<file path="config.mk">
export PLATFORM = ihp-sg13g2
export DESIGN_NAME = answer_judge_fsm
export DESIGN_NICKNAME = d
export VERILOG_FILES = /design/src/rtl/answer_judge_fsm.sv
export SDC_FILE = /design/constraint.sdc
export NUM_CORES = 1
export LEC_CHECK = 0
export BUFFER_PORTS_ARGS = -buffer_cell sg13g2_buf_4
export CELL_PAD_IN_SITES_DETAIL_PLACEMENT = 1
export CELL_PAD_IN_SITES_GLOBAL_PLACEMENT = 2
export CORE_ASPECT_RATIO = 2
export CORE_MARGIN = 20
export CORE_UTILIZATION = 37
export CTS_CLUSTER_DIAMETER = 150
export DETAILED_ROUTE_END_ITERATION = 6
export PLACE_DENSITY_LB_ADDON = 0.08
export SLEW_MARGIN = 5
export SYNTH_ARGS = -nofsm -noshare
export SYNTH_HDL_FRONTEND = slang
export SYNTH_SLANG_ARGS = --single-unit
</file>
<file path="constraint.sdc">
create_clock -name CLK -period 1.45 [get_ports CLK]
set_clock_uncertainty 0.15 [all_clocks]
set_input_delay 0.29 -clock CLK [delete_from_list [all_inputs] [get_ports CLK]]
set_output_delay 0.29 -clock CLK [all_outputs]
set_load 0.02 [all_outputs]
</file>
<file path="src/rtl/answer_judge_fsm.sv">
// Answer judge for the factorisation game: captures a submitted answer, compares it
// digit-by-digit with the question record, and reports correct/wrong/locked-out.
module answer_judge_fsm #(
  parameter int DIGITS      = 3,
  parameter int DIGIT_W     = 4,
  parameter int QUEST_W     = 24,
  parameter int MAX_TRIES   = 3,
  parameter int HOLD_CYCLES = 8
) (
  input  logic                             CLK,
  input  logic                             RST_N,
  input  logic                             SUBMIT,
  input  logic                             NEW_Q,
  input  logic [DIGITS*DIGIT_W-1:0]        ANSWER,
  input  logic [QUEST_W-1:0]               QUESTION,
  output logic [1:0]                       RESULT,
  output logic                             RESULT_VALID,
  output logic [DIGITS-1:0]                DIGIT_MATCH,
  output logic [$clog2(MAX_TRIES+1)-1:0]   TRIES,
  output logic                             BUSY
);

  localparam int ANS_W   = DIGITS * DIGIT_W;
  localparam int TRIES_W = $clog2(MAX_TRIES + 1);
  localparam int HOLD_W  = $clog2(HOLD_CYCLES + 1);

  localparam logic [1:0] RES_NONE    = 2'b00;
  localparam logic [1:0] RES_CORRECT = 2'b01;
  localparam logic [1:0] RES_WRONG   = 2'b11;
  localparam logic [1:0] RES_LOCKED  = 2'b10;

  localparam logic [TRIES_W-1:0] TRIES_MAX = TRIES_W'(MAX_TRIES);
  localparam logic [HOLD_W-1:0]  HOLD_LAST = HOLD_W'(HOLD_CYCLES - 1);

  typedef enum logic [1:0] {IDLE, COMPARE, SHOW, LOCK} state_t;

  state_t             state;
  logic [ANS_W-1:0]   ans_cap;
  logic [ANS_W-1:0]   q_cap;
  logic [HOLD_W-1:0]  hold_cnt;
  logic [DIGITS-1:0]  match;
  logic [TRIES_W-1:0] tries_inc;

  // Question bits above the compared digits carry no meaning for the judge.
  if (QUEST_W > ANS_W) begin : g_q_upper
    logic unused_q_upper;
    assign unused_q_upper = ^QUESTION[QUEST_W-1:ANS_W];
  end

  always_comb begin
    match = '0;
    for (int i = 0; i < DIGITS; i++) begin
      match[i] = (ans_cap[i*DIGIT_W +: DIGIT_W] == q_cap[i*DIGIT_W +: DIGIT_W]);
    end
  end

  assign tries_inc = TRIES + TRIES_W'(1);

  always_ff @(posedge CLK or negedge RST_N) begin
    if (!RST_N) begin
      state        <= IDLE;
      RESULT       <= RES_NONE;
      RESULT_VALID <= 1'b0;
      DIGIT_MATCH  <= '0;
      TRIES        <= '0;
      BUSY         <= 1'b0;
      hold_cnt     <= '0;
      ans_cap      <= '0;
      q_cap        <= '0;
    end else begin
      RESULT_VALID <= 1'b0;
      // A new question aborts whatever is in flight, including a same-cycle submit.
      if (NEW_Q) begin
        state       <= IDLE;
        RESULT      <= RES_NONE;
        DIGIT_MATCH <= '0;
        TRIES       <= '0;
        BUSY        <= 1'b0;
        hold_cnt    <= '0;
      end else begin
        case (state)
          IDLE: begin
            if (SUBMIT && (ANSWER != '0)) begin
              ans_cap <= ANSWER;
              q_cap   <= QUESTION[ANS_W-1:0];
              state   <= COMPARE;
              BUSY    <= 1'b1;
            end
          end
          COMPARE: begin
            DIGIT_MATCH  <= match;
            RESULT_VALID <= 1'b1;
            hold_cnt     <= '0;
            if (&match) begin
              RESULT <= RES_CORRECT;
              state  <= SHOW;
            end else begin
              TRIES <= tries_inc;
              if (tries_inc == TRIES_MAX) begin
                RESULT <= RES_LOCKED;
                state  <= LOCK;
              end else begin
                RESULT <= RES_WRONG;
                state  <= SHOW;
              end
            end
          end
          SHOW: begin
            if (hold_cnt == HOLD_LAST) begin
              RESULT <= RES_NONE;
              state  <= IDLE;
              BUSY   <= 1'b0;
            end else begin
              hold_cnt <= hold_cnt + HOLD_W'(1);
            end
          end
          LOCK: begin
            state <= LOCK;
          end
          default: begin
            state  <= IDLE;
            RESULT <= RES_NONE;
            BUSY   <= 1'b0;
          end
        endcase
      end
    end
  end

endmodule
</file>
* Yosys cells after proc, flatten, opt, wreduce, memory -nomap -nowiden *
Cells that the tools add are included.

word-level totals
  register bits = 39
  bits in latches = 0
  bits in writable memories = 0
  bits in read-only memories = 0
  input bits = 40
  output and inout bits = 9
  word-level logic and storage cells = 61
  memories kept = 0

operators by class
  add/subtract/negate cells = 2
  $mul = 0
  divide/modulo/power cells = 0
  magnitude comparators = 0
  equal/unequal tests = 12
  shifts and indexed selects = 0
  multiplexer cells = 24
  bitwise gates (word level) = 1
  reduce and logical (&&, ||, !) cells = 13

operator list
  cell                                                 count
  2-to-1 mux 2 bit                                     8
  equality test 4 bit                                  3
  nonzero test 12 bit                                  1
  != test 3 bit, second input constant                 3
  AND reduction 3 bit                                  3
  2-to-1 mux 1 bit                                     8
  2-to-1 mux 4 bit                                     2
  one-hot mux 2 bit (4 select lines)                   1
  one-hot mux 4 bit (2 select lines)                   1
  AND reduction 2 bit                                  4
  equality test 2 bit, second input constant           3
  2-to-1 mux 3 bit                                     2
  nonzero test 3 bit                                   2
  adder 4 x 1 -> 4 bit, second input constant          1
  equality test 4 x 3 -> 1 bit, second input constant  1
  one-hot mux 2 bit (2 select lines)                   1
  adder 2 x 1 -> 2 bit, second input constant          1
  equality test 2 x 1 -> 1 bit, second input constant  1
  logical NOT 2 bit                                    1
  != test 2 bit, second input constant                 1
  one-hot mux 1 bit (2 select lines)                   1
  nonzero test 2 bit                                   1
  logical AND 1 bit                                    1
  inverter 1 bit                                       1

* Longest topological paths before layout *
Gate-level depths: netlist of the first run.

  depth in word-level cells = 6
  depth in mapped cells = 5

* Worst setup path before layout of the first run *
No wires, ideal clock.

  kind = input to register
  start point = input port ANSWER[10]
  end point = register ans_cap[0]
  arrival time = 1.103 ns
  required time = 1.178 ns
  path slack = 0.076 ns
  stages = 5
  buffers on the path = 1
  cells stage by stage = nor4_1 and3_2 nor4_2 buf_8 mux2_1

on the way
  longest elaborated chain between the ends = 3

ends and longest elaborated chain
  element                        line  RTL
  start, declared                14    input logic [DIGITS*DIGIT_W-1:0] ANSWER,
  nonzero test 12 bit            83    if (SUBMIT && (ANSWER != '0)) begin
  logical AND 1 bit              83
  AND reduction 3 bit (no line)  n/a
  end signal, assigned           68    ans_cap <= '0;
  end signal, assigned           84    ans_cap <= ANSWER;
  end, declared                  38    logic [ANS_W-1:0] ans_cap;

No other way between the ends.
A chain may end at the register's enable or synchronous reset.

* Worst setup path in the final report of the first run *
  start point = register state[0]
  end point = register TRIES[1]

on the way
  longest elaborated chain between the ends = 3

ends and longest elaborated chain
  element                        line  RTL
  start, declared                37    state_t state;
  start signal, assigned         61    state <= IDLE;
  start signal, assigned         74    state <= IDLE;
  start signal, assigned         86    state <= COMPARE;
  equality test 2 x 1 -> 1 bit   81    case (state)
  nonzero test 2 bit (no line)   n/a
  AND reduction 2 bit (no line)  n/a
  end signal, assigned           98    TRIES <= tries_inc;
  end, declared                  19    output logic [$clog2(MAX_TRIES+1)-1:0] TRIES,

No other way between the ends.

==> results of run 1 <==
[kinds of logic (layout without fill, tap and decap cells)]
family	Yosys count	in the layout
AO/OA/AOI/OAI	21	21
flip-flops	39	39
XOR/XNOR	12	12
AND/OR/NAND/NOR	55	55
buffers and inverters	10	81
multiplexers	24	24
[how the worst min path moves through the flow]
stage,cells after the start,from,to,slack (ps)
global placement,2,hold_cnt[3],hold_cnt[3],130
global route,2,QUESTION[0],q_cap[0],80
CTS,2,QUESTION[0],q_cap[0],90
finish,2,QUESTION[0],q_cap[0],110
floorplan,2,hold_cnt[3],hold_cnt[3],120
detailed placement,2,hold_cnt[3],hold_cnt[3],140
[power by group]
part	internal (mW)	switching (mW)
Sequential	1.76	0.110
Clock	0.229	0.240
Combinational	0.335	0.258
Total	2.33	0.608
[final cells by class]
type	count	area [µm²]	share of cell area (%)
Multi-Input combinational cell	112	1370	32.3
Timing Repair Buffer	65	780	18.4
Clock buffer	9	131	3.09
Clock inverter	1	5.44	0.129
Sequential cell	39	1910	45.2
Inverter	6	38.1	0.901
[stage by stage]
stage                     power (mW)  setup WS [ps]
after floorplan                 2.25           75.6
after global placement          2.46           -196
after detailed placement        2.49           -202
after CTS                       2.96           39.5
after global routing            3.08           50.2
final                           2.94            147
[placed cells by master (no fill, tap or decap)]
master / synthesis / routed
nor3_1: 5 / 5
buf_8: 2 / 2
nor4_1: 6 / 6
mux2_1: 19 / 19
and2_1: 3 / 3
a21o_1: 2 / 2
a21oi_1: 8 / 8
nor4_2: 1 / 1
nor2_1: 5 / 5
or2_1: 2 / 2
o21ai_1: 6 / 6
inv_1: 5 / 6
nand2_1: 10 / 10
a22oi_1: 4 / 4
nand3_1: 1 / 1
buf_4: 0 / 47
a221oi_1: 1 / 1
buf_1: 1 / 25
mux2_2: 5 / 5
xnor2_1: 12 / 12
nand4_1: 7 / 7
and4_1: 4 / 4
and3_2: 1 / 1
nand3b_1: 1 / 1
nand2b_1: 3 / 3
nor2b_1: 6 / 6
inv_4: 1 / 1
dfrbpq_1: 39 / 39
[per-layer routing]
metal / track usage (%) / vias up / share of wire, %
Metal4: 0 / 0 / 1.4
Metal2: 17.1 / 691 / 63
Metal3: 7.33 / 16 / 36
Metal5: 0 / - / 0
Metal1: - / 760 / -
[worst register-to-register path, delay by kind of cell, from the launching register on]
family	cells	stage delay (ps)
flops	1	210
buf+inv	1	180
simple gates	4	650
[registers in the layout (all words and copies together), names as in the netlist]
register	cells
RESULT_VALID	1
BUSY	1
DIGIT_MATCH	3
RESULT	2
hold_cnt	4
q_cap	12
TRIES	2
state	2
ans_cap	12
==> impl_results.md, run 1 <==
- Status: completed
- Post-CTS Setup Repair Bufs: 0
- Distinct cells, synth: 28
- Pleak: around 300 nW
- CTS tree: done
- Syn-to-layout area delta: 25.2%
- Startpoint Class: flop
- RSZ-0062 raised after global routing: false
- Final Max Slew Viols: 0
- Compound-cell area share of the yosys netlist: 6.23%
- R2R setup slack: 150 ps
- Worst slew pin tran: about 260 ps
- Worst setup path start: state[0]
- Layout filler cell count: 596
- CP Max Fanout: 8
- Post-Syn Area: ~3400 µm²
- Area contributors post-synth: dfrbpq_1 (57%), mux2_1 (10%), xnor2_1 (5.2%), mux2_2 (3.0%), nand4_1 (2.3%)
- Final Hold Fails: 0
- Max-fanout violation count: 0
- First-pass GRT wire length: ~11 mm
- Reg-to-reg startpoint: state[0]
- Core Util, Final: between 40% and 50%
- N_diodes: 0
- CP max stage cell: nand2b_1
- Max-Cap Viols: 0
- Fin crit period: around 1300 ps
- Most numerous cell in the Yosys netlist: dfrbpq_1
- Peak VDD IR: between 2 and 3 mV
- GRT Util Overall: under 10%
- CTS Hold Bufs: 0
- Port Buf Inserts: 36
- Via/cell ratio: around 6.3
- Post-Syn Area per Cell: between 20 and 25 µm²
- Post-route cell area: between 4000 and 5000 µm²
- Resized cells post-CTS: 0
- Hold crit path type: in2reg
- Starting Density: a little under two fifths
- Crit path buffers/inverters: 1
- CTS buffer count: 9
- Io pins: 49
- Number of global-route vias before repair: around 1,600
- Synth top area share: around 57%
- Critical path endpoint: TRIES[1]
- RePlAce Congestion: 0.518
- DRT iter0 DRCs: 43
- DRC violations left: 0
- Antenna viol nets, final: 0
- Total grt overflow: 0
- Leading area contributor after synthesis: dfrbpq_1
- Core Region: just under 9000 µm²
- Crit path DAT: approximately 1300 ps
- Largest family of logic cells by synthesized area: simple AND/OR/NAND/NOR gates
- Final hold slack: about 110 ps
- Initial antenna violation count: 0
- Simple-gate share of the synthesized area: roughly 16%
- CTS Root Cell: buf_4
- Layout cell share with drive strength beyond 1: 24.6%
- Rows: 35
- XOR/XNOR Fraction of Synth Area: between 5 and 6%
- Final period util: 89.9%
- Die Height: 175 µm
- DIE WIDTH: ~110 µm
- Clk buf depth: 2
- Clock Pin Slew Worst Setup and Hold Paths: approximately 40 ps
- Seq/Total Area, Yosys: a little under three fifths
- Htree depth: 3
- Post-detail-place hpwl: just under 6 mm
- Relative slew margins: between 80% and 90%
- Reg2Reg Depth: 5
- Pwr/cell area: between 600 and 700 nW/µm²
- Total iterations of the first detailed-routing run: 4
- Synth cell count leaders: dfrbpq_1 (39), mux2_1 (19), xnor2_1 (12)
- Metal3 WL: about 2.6 mm
- Crit Path Class: reg2reg
- Mapped Cells: approximately 160
- Full die area: roughly 19,000 µm²
- Layout Nets: 273
- Worst skew pair latency: around 220 ps
- Cell Area, Placed: 4060 µm²
- Slowest Stage Delay on Critical Path: about 250 ps
- Top_reg_cell synth: dfrbpq_1
- Critical path depth: 5
- F_max: roughly 770 MHz
- Final setup violation count: 0
- Crit path cell chain: buf_1 > nand2b_1 > nor4_1 > nand2_1 > nand4_1
- Synth Net Count: 201
- CP required: roughly 1400 ps
- Yosys warning count: 1
- Synthesized flop and latch total: 39
- Well-Tap Cells: 0
- TritonCTS Sinks: 39
- TNS Setup: 0 ps
- Largest net degree at the start of global routing: 9
- Post-route insts no fill: about 230
- Delay-heaviest family, CP: simple AND/OR/NAND/NOR gates
- RR Endpoint: TRIES[1]
- Metal4 wire length: roughly 100 µm
- Mux cell area share after synthesis: around an eighth
- Drt total wl: between 7 and 8 mm
- CP endpoint kind: flop
- Inst Count DP: between 200 and 250
- Vias: 1,467
- Metal2 wire length: between 4 and 5 mm
- Per-cell routed wire length: 31.5 µm
Power figures use the tool's default switching activity.
==> inputs of run 2 (changes only) <==
REMOVE_ABC_BUFFERS = 1   (was unset)
==> run 2 against run 1 <==
Power about the same; worst hold slack gained 5.3 ps; routed wire length fell by 4.1%; final area grew 0.34%; maximum frequency up 0.25%; critical endpoint is now ans_cap[4].
==> impl_results.md, run 2 (synthesis results as in run 1) <==
- Layout Nets: approximately 280
- CTS Hold Bufs: 0
- Crit path buffers/inverters: 2
- GRT Util Overall: under 10%
- Antenna viol nets, final: 0
- Die Height: approximately 180 µm
- Starting Density: 38.0%
- Leading cell type in the layout, fill and taps excluded: buf_4
- Worst slew pin tran: approximately 380 ps
- CTS buffer count: 9
- Post-CTS Setup Repair Bufs: 0
- Commonest non-fill, non-tap cells in the layout: buf_4 (46), dfrbpq_1 (39), buf_1 (29)
- Total iterations of the first detailed-routing run: 4
- Resized cells post-CTS: 0
- Core Util, Final: 47.8%
- Metal4 global-route usage: 0%
- Full die area: approximately 19,000 µm²
- Crit path DAT: around 1300 ps
- Clock Pin Slew Worst Setup and Hold Paths: about 40 ps
- Max-Cap Viols: 0
- DRC violations left: 0
- Vias: around 1,500
- Rows: 35
- GRT busiest layer: Metal2
- Final setup margin: ~150 ps
- Initial antenna violation count: 0
- Largest net degree at the start of global routing: 9
- Total grt overflow: 0
- N_diodes: 0
- Via/cell ratio: ~6.3
- Reg-to-reg startpoint: state[1]
- WHS Path Cells: 2
- Max-fanout violation count: 0
- Crit path cell chain: buf_4 > nor4_1 > and3_2 > nor4_2 > buf_4 > mux2_1
- Status: completed
- Well-Tap Cells: 0
- Pleak: about 300 nW
- CTS tree: done
- CP endpoint kind: flop
- RePlAce Congestion: 0.488
- First-pass GRT wire length: about 11 mm
- F_max: 769 MHz
- Startpoint Class: input port
- Peak VDD IR: 5.36 mV
- Hold_sp: QUESTION[1]
- RR Endpoint: ans_cap[4]
- Per-cell routed wire length: 29.8 µm
- RSZ-0062 raised after global routing: false
- CP max stage cell: nor4_2
- Most used cell along the critical path: buf_4
- CTS Root Cell: buf_4
- Syn-to-layout area delta: 25.7%
- Post-detail-place hpwl: about 5.7 mm
- Final Hold Fails: 0
- Layout cell share with drive strength beyond 1: around a quarter
- Reg2Reg Depth: 5
- TritonCTS Sinks: 39
- Delay-heaviest family, CP: simple AND/OR/NAND/NOR gates
- Final period util: 89.6%
- R2R setup slack: between 150 and 200 ps
- Worst skew pair latency: 220 ps
- Final setup violation count: 0
- DIE WIDTH: between 100 and 150 µm
- Dpl ws: -106 ps
- Final Max Slew Viols: 0
- Io pins: 49
- CP Max Fanout: 5
- Htree depth: 3
- Biggest regs: ans_cap: 12 flops, q_cap: 12 flops, hold_cnt: 4 flops
- Metal3 Track Usage GR: under 10%
- Number of global-route vias before repair: around 1,500
- Drt total wl: 7.01 mm
- DRT iter0 DRCs: 55
- Crit Path Class: in2reg
- Worst hold endpoint: q_cap[1]
- Metal2 global-route usage: 16.6%
- Slowest Stage Delay on Critical Path: around 330 ps
- Relative slew margins: a little over four fifths
- Hold crit path type: in2reg
- Core Region: just under 9000 µm²
- Pwr/cell area: around 690 nW/µm²
- Port Buf Inserts: 36
- Fin crit period: approximately 1300 ps
- Clk buf depth: 2
- CP required: 1400 ps
[run 2: cell count changes in the layout (fill, tap and decap cells not counted)]
cell | before | now
buf_4 | 47 | 46
buf_1 | 25 | 29
[run 2: area by class of cell]
cell class                 instances  area [µm²]
sequential                        39        1910
clock inverter                     1        5.44
fill                             597        4640
multi-input combinational        112        1370
timing repair buffer              68         795
clock buffer                       9         131
inverter                           6        38.1
[run 2: metal layers]
metal	routed length (µm)	vias up
Metal5	0	-
Metal3	2460	31
Metal1	-	763
Metal2	4380	682
Metal4	170	0
[run 2: power breakdown]
group          internal, mW  switching, mW  total, mW
logic                 0.334          0.259      0.593
registers              1.76          0.109       1.87
clock network         0.230          0.239      0.469
[run 2: how the worst max path moves through the flow]
stage                     from  slack [ps]  depth (start not counted)         end
global route          state[1]          50                          5  ans_cap[4]
CTS                   state[1]         120                          5  ans_cap[4]
detailed placement   ANSWER[5]        -110                          6  ans_cap[4]
floorplan           ANSWER[10]        -410                          4   q_cap[10]
global placement     ANSWER[5]         -60                          6  ans_cap[6]
finish               ANSWER[5]         150                          6  ans_cap[4]
[run 2: worst register-to-register path: cells and delay by family, from the launching register on]
kind                   cells  stage delay [ps]
buffers and inverters      2              270
muxes                      1              160
DFF                        1              200
and+or+nand+nor            2              390
[run 2: stage by stage]
step	power [mW]	cell area, µm²	hold slack (ps)	instances	TNS (ps)
6_report	2.94	4250	112	235	0
5_1_grt	3.08	4250	83.8	235	0
4_1_cts	2.97	4250	101	235	0
3_5_place_dp	2.49	4110	147	225	-1830
3_3_place_gp	2.47	4110	139	225	-893
2_1_floorplan	2.24	3310	117	157	-9640
==> inputs of run 3 (changes only) <==
CORE_MARGIN = 17   (was 20)
SETUP_SLACK_MARGIN = 0.5   (was unset)
==> run 3 against run 2 <==
Sequential power rose by 2%; worst setup slack better by 150 ps; sequential share of layout area is 6.1 points lower; critical endpoint is now q_cap[11]; largest power group unchanged; highest routed layer unchanged.
==> impl_results.md, run 3 (synthesis results as in run 1) <==
- Status: completed
- CTS tree: done
- CTS Root Cell: buf_4
- RePlAce Congestion: roughly 0.5
- Worst slew pin tran: between 200 and 250 ps
- Layout cell share with drive strength beyond 1: 45.8%
- Syn-to-layout area delta: 48.5%
- CP Max Fanout: 8
- Commonest non-fill, non-tap cells in the layout: buf_1 (42), buf_4 (36), dfrbpq_2 (23)
- Worst skew pair latency: approximately 230 ps
- Core Region: between 8000 and 9000 µm²
- Full die area: around 17,000 µm²
- Total iterations of the first detailed-routing run: 4
- Die Height: between 150 and 200 µm
- Drt total wl: 7.65 mm
- Largest net degree at the start of global routing: 9
- Post-route cell area: ~5000 µm²
- Vias: 1,577
- Leading cell type in the layout, fill and taps excluded: buf_1
- Pleak: 263 nW
- Initial antenna violation count: 0
- CP max stage cell: and3_2
- Hold crit path type: in2reg
- Port Buf Inserts: 36
- Fin crit period: about 1200 ps
- Htree depth: 3
- Antenna viol nets, final: 0
- Number of global-route vias before repair: around 1,700
- Post-route insts no fill: 264
- Clock Pin Slew Worst Setup and Hold Paths: about 40 ps
- Metal4 wire length: approximately 280 µm
- Rows: 35
- Starting Density: 38.0%
- Slowest Stage Delay on Critical Path: ~200 ps
- Layout filler cell count: ~560
- Crit Path Class: in2reg
- Metal2 wire length: 4.95 mm
- Io pins: 49
- Via/cell ratio: 5.97
- CP required: ~1400 ps
- GRT Util Overall: roughly 6.7%
- CP endpoint kind: flop
- Peak VDD IR: 6.80 mV
- Max-fanout violation count: 0
- Metal3 WL: ~2.4 mm
- DRT iter0 DRCs: 87
- DIE WIDTH: 102 µm
- F_max: 869 MHz
- Pwr/cell area: roughly 640 nW/µm²
- Total grt overflow: 0
- Startpoint Class: input port
- Final Max Slew Viols: 0
- Post-detail-place hpwl: between 5 and 6 mm
- DRC violations left: 0
- Crit path cell chain: buf_16 > nor4_2 > and3_2 > nor4_2 > buf_8 > buf_16 > mux2_2
- Relative slew margins: ~90%
- Well-Tap Cells: 0
- RSZ-0062 raised after global routing: true
- Crit path DAT: 1110 ps
- Max-Cap Viols: 0
- Clk buf depth: 2
- Cell Area, Placed: 4110 µm²
- Final Hold Fails: 0
- CTS buffer count: 9
- TritonCTS Sinks: 39
- Inst Count DP: 224
- Final period util: roughly 79%
- Layout Nets: just over 300
- First-pass GRT wire length: roughly 12 mm
- N_diodes: 0
- Per-cell routed wire length: just under 30 µm
- CTS Hold Bufs: 0
- Top metal layer carrying routed signals: Metal4
- Final setup violation count: 0
- Biggest regs: ans_cap: 12 flops, q_cap: 12 flops, hold_cnt: 4 flops
-- run 3: cell types whose count changed in the layout (fill, tap and decap cells not counted), moves of 6 or more --
cell	before	now
dfrbpq_2	0	23
dfrbpq_1	39	16
buf_16	0	6
buf_8	2	14
buf_4	46	36
buf_1	29	42
buf_2	0	8
-- run 3: final timing paths --
path,from,slack [ps],end,depth (start not counted)
max in group asynchronous,RST_N,710,q_cap[8],2
hold / removal,QUESTION[4],110,q_cap[4],2
hold reg to reg,hold_cnt[3],170,hold_cnt[2],1
min in group asynchronous,RST_N,130,q_cap[7],1
setup / recovery,ANSWER[10],300,q_cap[11],7
setup reg to reg,state[1],340,q_cap[11],6
-- run 3: metrics by stage --
stage | setup TNS (ps) | total power [mW] | hold WS (ps) | setup WS, ps | utilization (%)
3_3_place_gp | -3080 | 2.47 | 131 | -161 | 46.2
6_report | 0 | 3.21 | 106 | 299 | 56.4
2_1_floorplan | -9640 | 2.24 | 117 | -411 | -
4_1_cts | 0 | 3.16 | 93.4 | 301 | 54.2
3_5_place_dp | -4210 | 2.50 | 147 | -211 | 46.2
5_1_grt | 0 | 3.35 | 79.2 | 271 | 56.4
-- run 3: report_power, final --
group / internal [mW] / switching (mW)
sequential: 1.80 / 0.113
clock: 0.229 / 0.243
combinational: 0.497 / 0.331
-- run 3: area by class of cell --
cell class                      count  area [µm²]  area share, %
Clock buffer                        9         131           2.60
Clock inverter                      1        5.44          0.108
Inverter                            6        39.9          0.796
Multi-Input combinational cell    112        1520           30.2
Sequential cell                    39        1950           38.9
Timing Repair Buffer               97        1370           27.3
-- run 3: worst max-delay path: cells and delay by family --
| family | cells | cell delay (ps) |
|---|---|---|
| simple gates | 3 | 430 |
| mux | 1 | 140 |
| buf+inv | 3 | 260 |
-- run 3: routing by layer --
metal	GRT usage, %	vias up
Metal1	-	820
Metal2	21.4	719
Metal3	7.47	38
Metal4	0.319	0
Metal5	0	-
-- run 3: what timing repair did --
item                                    CTS  global route
pin swaps                                22            17
setup buffers                            24             6
endpoints found under the setup margin   48            47
resized for setup                        61            22
